## src/rtl/issue_trace_unit_pkg.sv

```systemverilog
// Shared widths and trace-entry layout for the issue trace unit.
// An entry is {timestamp, port index, tag}; the tag defaults to the RS opcode plus rd fields.
package issue_trace_unit_pkg;

  localparam int RS_OPCODE_W = 7;
  localparam int RS_RD_W     = 6;
  localparam int TRACE_TAG_W = RS_OPCODE_W + RS_RD_W;

  function automatic int port_idx_w(input int num_ports);
    return (num_ports > 1) ? $clog2(num_ports) : 1;
  endfunction

  // Entry slice positions, LSB first: tag, then port index, then timestamp.
  function automatic int tag_lsb();
    return 0;
  endfunction

  function automatic int port_lsb(input int tag_w);
    return tag_w;
  endfunction

  function automatic int ts_lsb(input int tag_w, input int num_ports);
    return tag_w + port_idx_w(num_ports);
  endfunction

endpackage

```

## src/rtl/issue_trace_unit_fifo.sv

```systemverilog
// Multi-push, single-pop trace FIFO. Accepts up to NUM_PUSH compacted entries per cycle,
// limited by the free space at the start of the cycle; reports how many were taken.
module trace_fifo #(
  parameter int DEPTH    = 16,
  parameter int WIDTH    = 47,
  parameter int NUM_PUSH = 3,
  localparam int AW = $clog2(DEPTH),
  localparam int CW = $clog2(NUM_PUSH + 1)
) (
  input  logic                               clk,
  input  logic                               rst,
  input  logic                               flush,
  input  logic [CW-1:0]                      push_num,
  input  logic [NUM_PUSH-1:0][WIDTH-1:0]     push_data,
  input  logic                               rd_ready,
  output logic                               rd_valid,
  output logic [WIDTH-1:0]                   rd_data,
  output logic                               full,
  output logic                               empty,
  output logic [CW-1:0]                      accept
);

  logic [WIDTH-1:0] mem [DEPTH];
  logic [AW-1:0]    wr_ptr;
  logic [AW-1:0]    rd_ptr;
  logic [AW:0]      occ;
  logic [AW:0]      free_slots;
  logic             pop;

  // A same-cycle pop never frees a slot for this cycle's pushes.
  assign free_slots = (AW+1)'(DEPTH) - occ;
  assign accept     = ((AW+1)'(push_num) <= free_slots) ? push_num : CW'(free_slots);

  assign empty    = (occ == '0);
  assign full     = (occ == (AW+1)'(DEPTH));
  assign rd_valid = !empty;
  assign pop      = rd_valid && rd_ready;
  assign rd_data  = empty ? '0 : mem[rd_ptr];

  always_ff @(posedge clk) begin
    if (rst || flush) begin
      wr_ptr <= '0;
      rd_ptr <= '0;
      occ    <= '0;
    end else begin
      wr_ptr <= wr_ptr + AW'(accept);
      rd_ptr <= rd_ptr + AW'(pop);
      occ    <= occ + (AW+1)'(accept) - (AW+1)'(pop);
    end
  end

  // NOTE: storage has no reset; rd_data is gated by empty so stale words never leak out.
  always_ff @(posedge clk) begin
    if (!rst && !flush) begin
      for (int i = 0; i < NUM_PUSH; i++) begin
        if (CW'(i) < accept) mem[wr_ptr + AW'(i)] <= push_data[i];
      end
    end
  end

endmodule

```

## src/rtl/issue_trace_unit.sv

```systemverilog
// Issue trace unit: timestamps issue events into a trace FIFO and keeps saturating
// per-port issue/result counters plus a drop counter for events lost to a full FIFO.
module issue_trace_unit
  import issue_trace_unit_pkg::*;
#(
  parameter int NUM_PORTS = 3,
  parameter int TAG_W     = TRACE_TAG_W,
  parameter int DEPTH     = 16,
  parameter int TS_W      = 32,
  parameter int CNT_W     = 32
) (
  input  logic                                            clk,
  input  logic                                            rst,
  input  logic                                            en,
  input  logic                                            clear,
  input  logic [NUM_PORTS-1:0]                            issue_valid,
  input  logic [NUM_PORTS*TAG_W-1:0]                      issue_tag,
  input  logic [NUM_PORTS-1:0]                            result_valid,
  input  logic                                            rd_ready,
  output logic                                            rd_valid,
  output logic [TS_W+port_idx_w(NUM_PORTS)+TAG_W-1:0]     rd_data,
  output logic [TS_W-1:0]                                 cycle_count,
  output logic [NUM_PORTS*CNT_W-1:0]                      issue_cnt,
  output logic [NUM_PORTS*CNT_W-1:0]                      result_cnt,
  output logic [CNT_W-1:0]                                drop_cnt,
  output logic                                            full,
  output logic                                            empty
);

  localparam int PORT_W  = port_idx_w(NUM_PORTS);
  localparam int ENTRY_W = TS_W + PORT_W + TAG_W;
  localparam int CW      = $clog2(NUM_PORTS + 1);

  logic [NUM_PORTS-1:0][ENTRY_W-1:0] slot;
  logic [CW-1:0]                     push_num;
  logic [CW-1:0]                     accept;
  logic [CW-1:0]                     drop_num;
  logic [CNT_W-1:0]                  issue_q  [NUM_PORTS];
  logic [CNT_W-1:0]                  result_q [NUM_PORTS];

  function automatic logic [CNT_W-1:0] sat_add(input logic [CNT_W-1:0] v,
                                               input logic [CW-1:0]    inc);
    logic [CNT_W:0] sum;
    sum = {1'b0, v} + (CNT_W+1)'(inc);
    return sum[CNT_W] ? '1 : sum[CNT_W-1:0];
  endfunction

  // Compaction: the k-th active port (ascending order) lands in slot k.
  // NOTE: every always_comb output gets a default before the loop, so no latch is inferred.
  always_comb begin
    slot     = '0;
    push_num = '0;
    for (int p = 0; p < NUM_PORTS; p++) begin
      if (en && issue_valid[p]) begin
        for (int s = 0; s < NUM_PORTS; s++) begin
          if (push_num == CW'(s))
            slot[s] = {cycle_count, PORT_W'(p), issue_tag[p*TAG_W +: TAG_W]};
        end
        push_num = push_num + 1'b1;
      end
    end
  end

  assign drop_num = push_num - accept;

  trace_fifo #(
    .DEPTH    (DEPTH),
    .WIDTH    (ENTRY_W),
    .NUM_PUSH (NUM_PORTS)
  ) u_fifo (
    .clk       (clk),
    .rst       (rst),
    .flush     (clear),
    .push_num  (push_num),
    .push_data (slot),
    .rd_ready  (rd_ready),
    .rd_valid  (rd_valid),
    .rd_data   (rd_data),
    .full      (full),
    .empty     (empty),
    .accept    (accept)
  );

  // NOTE: sequential state uses non-blocking assignments only.
  always_ff @(posedge clk) begin
    if (rst) begin
      cycle_count <= '0;
      drop_cnt    <= '0;
      for (int p = 0; p < NUM_PORTS; p++) begin
        issue_q[p]  <= '0;
        result_q[p] <= '0;
      end
    end else begin
      if (en) cycle_count <= cycle_count + 1'b1;
      if (clear) begin
        drop_cnt <= '0;
        for (int p = 0; p < NUM_PORTS; p++) begin
          issue_q[p]  <= '0;
          result_q[p] <= '0;
        end
      end else if (en) begin
        drop_cnt <= sat_add(drop_cnt, drop_num);
        for (int p = 0; p < NUM_PORTS; p++) begin
          issue_q[p]  <= sat_add(issue_q[p],  CW'(issue_valid[p]));
          result_q[p] <= sat_add(result_q[p], CW'(result_valid[p]));
        end
      end
    end
  end

  for (genvar p = 0; p < NUM_PORTS; p++) begin : g_cnt_out
    assign issue_cnt[p*CNT_W +: CNT_W]  = issue_q[p];
    assign result_cnt[p*CNT_W +: CNT_W] = result_q[p];
  end

endmodule

```

## config.mk

```make
export PLATFORM = ihp-sg13g2
export DESIGN_NAME = issue_trace_unit
export DESIGN_NICKNAME = d
export VERILOG_FILES = /design/src/rtl/issue_trace_unit_pkg.sv /design/src/rtl/issue_trace_unit_fifo.sv /design/src/rtl/issue_trace_unit.sv
export SDC_FILE = /design/constraint.sdc
export NUM_CORES = 2
export LEC_CHECK = 0
export ABC_AREA = 0
export BUFFER_PORTS_ARGS = -buffer_cell sg13g2_buf_2
export CAP_MARGIN = 30
export CORE_ASPECT_RATIO = 0.75
export CORE_MARGIN = 22
export CORE_UTILIZATION = 31
export CTS_CLUSTER_SIZE = 6
export DETAILED_ROUTE_END_ITERATION = 16
export PLACE_DENSITY = 0.47
export SLEW_MARGIN = 20
export SYNTH_ARGS = -nofsm -noshare
export SYNTH_HDL_FRONTEND = slang
export SYNTH_SLANG_ARGS = --single-unit
```

## constraint.sdc

```tcl
create_clock -name clk -period 3.6 [get_ports clk]
set_clock_uncertainty 0.15 [all_clocks]
set_input_delay 0.18 -clock clk [delete_from_list [all_inputs] [get_ports clk]]
set_output_delay 0.18 -clock clk [all_outputs]
set_load 0.02 [all_outputs]
```

* Word-level counts from Yosys, hierarchy flattened
Memory sizes are Yosys's and may differ from the RTL's. A register that Yosys moved wholly into a read port is not among the register bits.
Index checks and enable logic that the tools add are counted.
** Operators by class
- Order comparisons :: 4
- Muxes and demuxes :: 52
- Reductions and logical operators :: 13
- Add/sub/neg operators :: 18
- Bitwise operators :: 12
- Equal/unequal tests :: 5
** Operators with widths (count)
- 32-bit 2-to-1 mux :: 19
- 47-bit 2-to-1 mux :: 8
- 141-bit 2-to-1 mux :: 2
- 32-bit by 1-bit adder with 33-bit output :: 6
- 32-bit by 2-bit adder with 33-bit output :: 1
- 32-bit by 1-bit adder with 32-bit output (second input constant) :: 1
- 1-bit 2-to-1 mux :: 19
- 1-bit bitwise OR :: 12
- 2-bit 2-to-1 mux :: 3
- 5-bit by 2-bit adder with 5-bit output :: 1
- 5-bit equality test (second input constant) :: 1
- 2-bit by 5-bit less-or-equal comparator with 1-bit output :: 1
- 1-bit logical AND :: 5
- 5-bit zero test :: 1
- 5-bit by 1-bit subtractor with 5-bit output :: 1
- 5-bit subtractor (first input constant) :: 1
- 2-bit by 1-bit adder with 2-bit output (second input constant) :: 2
- 4-bit by 1-bit adder with 4-bit output :: 1
- 4-bit by 1-bit adder with 4-bit output (second input constant) :: 1
- 4-bit by 2-bit adder with 4-bit output :: 1
- 4-bit by 2-bit adder with 4-bit output (second input constant) :: 1
- 2-bit by 1-bit equality test with 1-bit output (second input constant) :: 2
- 2-bit equality test (second input constant) :: 2
- 2-bit zero test :: 2
- other kinds (7) :: 10
** Storage, ports and cells
- Bits in writable memories :: 944
- Word-level logic and storage cells :: 112
- Bits in registers :: 77
- Input port bits :: 50
- Memories kept :: 3
** Memory list
- u_fifo.mem :: depth 16, bits a word 47, rd ports 1, clocked after Yosys merged registers in 1, wr ports 3, line issue_trace_unit_fifo.sv:23 : logic [WIDTH-1:0] mem [DEPTH];
- issue_q :: depth 3, bits a word 32, rd ports 3, clocked after Yosys merged registers in 0, wr ports 3, line issue_trace_unit.sv:38 : logic [CNT_W-1:0] issue_q [NUM_PORTS];
- result_q :: depth 3, bits a word 32, rd ports 3, clocked after Yosys merged registers in 0, wr ports 3, line issue_trace_unit.sv:39 : logic [CNT_W-1:0] result_q [NUM_PORTS];

* Logic depth before layout (Yosys ltp)
- Word-level depth :: 12
- Mapped depth :: 17
- Gate-level depth less buffers :: 9

* Cells and area by module
A second synthesis with hierarchy kept.
** Second synthesis, totals
- Cell total of the unflattened synthesis :: 6987
- Area total of the unflattened synthesis :: 122946.2 um^2
** Modules (own cells, without submodules)
- trace_fifo :: seq. area each 37476.4 um^2, area an instance 94381.3 um^2, cells an instance 5049, times used 1
- issue_trace_unit :: seq. area each 12541.1 um^2, area an instance 28564.9 um^2, cells an instance 1938, times used 1

* Least setup slack after synthesis
Ideal clock, no wire load.
- Kind :: reg2reg
- Start :: register cycle_count[1]
- End :: register cycle_count[21]
- Cell stages (with the launch flop) :: 14
- Required time :: 3.330 ns
- Arrival time :: 1.830 ns
- Library setup time :: 0.120 ns
- Setup slack :: 1.500 ns
- Cell sequence :: dfrbpq_1 buf_4 and4_1 buf_8 and4_1 buf_8 nand4_1 buf_4 nor4_2 and4_1 buf_8 nand4_1 xor2_1 nor2_2
** Between the ends
- Word-level cells in the longest chain between the ends :: 1
** Ends and longest elaborated chain
- start: declaration :: line issue_trace_unit.sv:22 : output logic [TS_W-1:0] cycle_count,
- start signal: assignment :: line issue_trace_unit.sv:94 : if (en) cycle_count <= cycle_count + 1'b1;
- 32-bit by 1-bit adder with 32-bit output :: line issue_trace_unit.sv:94
Every way passes these cells.
A chain may end at the register's enable or synchronous reset.

==> results by stage <==
Outcome:
- The flow ran to the end, but the final reports show violations.
- The final reports fail on max-fanout violations.

Placed design:
- The worst setup timing slack at the placement stage is 326 ps.
- The routability congestion estimate from global placement is 0.500.
- Port buffering added 355 buffers.
- The number of cells after detailed placement is 6605.
- The HPWL reported at the end of detailed placement is 202000 um.

Synth:
- The most common cell in the synthesized netlist is sg13g2_dfrbpq_1.
- The commonest cells after synthesis are sg13g2_dfrbpq_1, sg13g2_mux2_1, sg13g2_nand2_1.
- The cell area after synthesis is 103000 um^2.
- The area share of the leading cell type in the synthesized netlist is 0.485.
- The area fraction in compound gates after synthesis is 0.0843.
- The area fraction in and, or, nand and nor cells after synthesis is 0.146.
- Counting distinct cell types in the post-synthesis netlist gives 41.
- The cell count after synthesis is 5390.
- For this run, the leading register cell type out of synthesis is sg13g2_dfrbpq_1.
- The average size of a mapped cell is 19.1 um^2.
- For this run, the number of Yosys warnings is 1.
- Yosys attributes the largest share of cell area to sg13g2_dfrbpq_1, sg13g2_mux2_1, sg13g2_mux4_1.
- The mux contribution to synthesized area is 0.195.
- The combinational family with the most area after synthesis is multiplexers.
- The share of the Yosys chip area taken by registers is 0.485.
- The flip-flop and latch count after synthesis is 1021.
- Of the total synthesized cell area, the portion taken by XOR and XNOR cells is 0.00872.
- The largest area contributor in the netlist is sg13g2_dfrbpq_1.

Clock tree:
- The insertion delay to the later sink of the worst-skew pair is 450 ps.
- The register clock-pin slew on the reported worst setup and hold paths is 20 ps.
- The CTS tree is done.
- The library cell used as clock root buffer is sg13g2_buf_16.
- For this design, the sink count on the clock tree is 1021.
- The TritonCTS buffer count is 220.
- The buffer levels on the longest clock path is 4.
- The H-tree depth is 5.

Pwr:
- The share of total power dissipated in sequential elements is 0.513.
- The net switching power is 5.16 mW.
- The maximum resistive drop on vdd is 7120 uV.
- Summed over all cells, the static leakage comes to 13700 nW.
- The proportion of power drawn by the clock network is 0.441.
- The internal portion of the total power is 25.5 mW.
- The share of power burned in combinational logic is 0.046.
- Dividing total power by cell area gives a power density of 253 nW/um^2.
- Of the total power, the share spent switching nets is 0.168.

Worst setup path:
- Counting cells, the worst reg-to-reg path comes to 11.
- The reg-to-reg critical path endpoint is u_fifo.mem[11][9].
- For the worst setup path, the data arrival time is 3560 ps.
- The setup check on the worst reg-to-reg path leaves a slack of 560 ps.
- The worst setup path is launched from a primary input.
- The kind of end point of the critical path is a flip-flop.
- STA puts the critical path data required time at 3750 ps.
- In this run the critical register-to-register path is launched from u_fifo.occ[0].
- The worst setup path is of the in2reg kind.
- Of all nets on the critical path, the largest fanout is 8.

Drt:
- The number of violations reported at the end of detailed-routing iteration 0 is 1813.
- For this run, design rule violations remaining after detail routing come to 0.
- The first detailed-routing pass ran for 4 iterations.
- For this block, the routed nets add up to 258000 um of wire.
- The via count is 42.0k.
- Dividing the detail-routed via count by the number of cells gives 6.13.
- The detailed-route wire length per cell is 37.6 um.
- The number of nets with antenna violations after detailed routing is 0.

Hold path:
- The startpoint of the most critical hold path is rst.
- The path class of the lowest-slack min-delay path is in2reg.
- The capture endpoint of the worst hold path is cycle_count[4].
- The worst hold path was traced through 3 stages.

Layout:
- The area growth from synthesis to layout is 17.9%.
- Of the cells placed in the final design, the portion with a size suffix greater than 1 is 0.103.
- The number of nets at the end of the flow is 6900.
- The fill cell instance count of the final layout is 20.5k.
- The count of cells in the finished layout, fillers not included, comes to 6861.
- The number of antenna repair diodes is 0.

STA:
- The number of endpoints with negative hold slack in the final report is 0.
- The timing-limited maximum frequency is 293 MHz.
- At the pin with the least slew margin, the transition time is 899 ps.
- The number of max-fanout violations in the final report is 1.
- The final-report max-slew violation count came to 0.
- The setup slack of the critical path after layout is 188 ps.
- The final critical path time including I/O delays and setup is 3410 ps.
- Setup repair after global routing left no endpoint under its margin.
- The headroom to the max-slew limit is 0.641.
- The share of the cycle needed by the critical path after routing is 0.948.
- The total negative slack is 0 ps.
- Setup violations remaining at the end of the flow were counted as 0.

Floorplan:
- The initial cell density of the core is 0.313.
- The floorplan step defined a die boundary enclosing 386000 um^2.
- The total I/O pin count is 356.
- After floorplanning, the core was sized to cover 330000 um^2.
- In this run the vertical extent of the chip is 544 um.
- The width of the chip is 710 um.
- The well tap count is 0.
- In this run the core area contains 131 standard-cell rows.

Global route:
- The first global-routing pass estimated 369000 um of wire.
- For this run, the total global-route usage over all layers was measured as 0.0841.
- The via count of the first global-routing pass is 44.3k.
- The total overflow reported by the global router is 0.
- The initial antenna violation count is 0.
- The maximum number of pins on one net before global-route repair is 17.

Job:
- The max-cap violation count is 0.
cells in the final DEF, fill, tap and decap left out, types with 192 or more instances in the layout:
cell type / netlist / final
sg13g2_tiehi: 1 / 1021
sg13g2_nor2_1: 301 / 301
sg13g2_and2_1: 192 / 192
sg13g2_buf_2: 170 / 413
sg13g2_dfrbpq_1: 1021 / 1021
sg13g2_a21oi_1: 284 / 284
sg13g2_buf_16: 6 / 231
sg13g2_mux4_1: 227 / 227
sg13g2_o21ai_1: 495 / 495
sg13g2_buf_1: 440 / 532
sg13g2_mux2_1: 633 / 633
sg13g2_nand2_1: 497 / 497
worst max-delay path: stages:
cell and delay, ps:
sg13g2_dlygate4sd3_1 360, sg13g2_buf_2 80, sg13g2_nor2_1 360, sg13g2_dlygate4sd3_1 570, sg13g2_buf_1 110, sg13g2_nand3_1 180
sg13g2_buf_1 230, sg13g2_or4_1 390, sg13g2_nand2b_1 250, sg13g2_nand2_1 110, sg13g2_buf_2 200, sg13g2_buf_1 300
sg13g2_mux2_1 220
sequential cells by signal, summed over array words and instances, names as in the netlist:
| register | flops |
|---|---|
| result_q | 96 |
| u_fifo.occ | 5 |
| issue_q | 96 |
| drop_cnt | 32 |
| u_fifo.wr_ptr | 4 |
| u_fifo.mem | 752 |
| u_fifo.rd_ptr | 4 |
| cycle_count | 32 |
how the worst max path moves through the flow:
| stage | to | start | cells after the start | slack (ps) |
|---|---|---|---|---|
| 2_1_floorplan | cycle_count[21] | cycle_count[1] | 13 | 1500 |
| 3_3_place_gp | u_fifo.mem[0][27] | rst | 10 | 460 |
| 3_5_place_dp | u_fifo.mem[0][27] | rst | 10 | 330 |
| 4_1_cts | u_fifo.mem[0][42] | clear | 12 | 90 |
| 5_1_grt | u_fifo.mem[1][22] | clear | 13 | 90 |
| 6_report | u_fifo.mem[1][23] | clear | 13 | 190 |
kinds of logic (layout without fill, tap and decap cells):
| group | after synthesis | count (layout) |
|---|---|---|
| xor+xnor | 62 | 62 |
| flops | 1021 | 1021 |
| compound gates | 903 | 903 |
| buf+inv | 846 | 1297 |
| simple gates | 1697 | 1697 |
| mux | 860 | 860 |
| other cells | 1 | 1021 |
routing by layer:
layer / global-route usage / part of all wire / wire [um]
Metal4: 0.000307 / 0.013 / 3320
Metal2: 0.186 / 0.50 / 128000
Metal5: 0 / 0.00031 / 80
Metal3: 0.152 / 0.49 / 127000
timing repair:
item	4_1_cts	5_1_grt
endpoints found under the setup margin	0	27
setup buffers	0	0
gates resized for setup	0	1
endpoints found under the hold margin	145	0
hold buffers	23	0
layout make-up:
class / instances / area, um^2 / area share
timing repair buffer: 996 / 8530 / 0.0701
tie: 1021 / 7410 / 0.0609
clock buffer: 231 / 10500 / 0.0862
clock inverter: 2 / 16.3 / 0.000134
sequential: 1021 / 50000 / 0.411
inverter: 68 / 377 / 0.00310
multi-input combinational: 3522 / 44800 / 0.368
power by group through the flow:
| stage | clock [mW] | combinational [mW] | sequential, mW |
|---|---|---|---|
| after floorplan | 0 | 0.995 | 15.8 |
| after global placement | 0 | 1.40 | 15.9 |
| after detailed placement | 0 | 1.40 | 15.9 |
| after CTS | 13.7 | 1.43 | 15.7 |
| after global routing | 14.2 | 1.58 | 15.8 |
| final | 13.5 | 1.43 | 15.8 |
through the flow:
step / power (mW) / util / area, um^2 / hold WS, ps
floorplan: 16.8 / - / 111000 / 112
global placement: 17.3 / 0.336 / 111000 / 122
detailed placement: 17.3 / 0.336 / 111000 / 126
CTS: 30.9 / 0.369 / 122000 / 4.58
global route: 31.5 / 0.369 / 122000 / 39.8
finish: 30.7 / 0.369 / 122000 / 111
(Power assumes the default switching activity.)
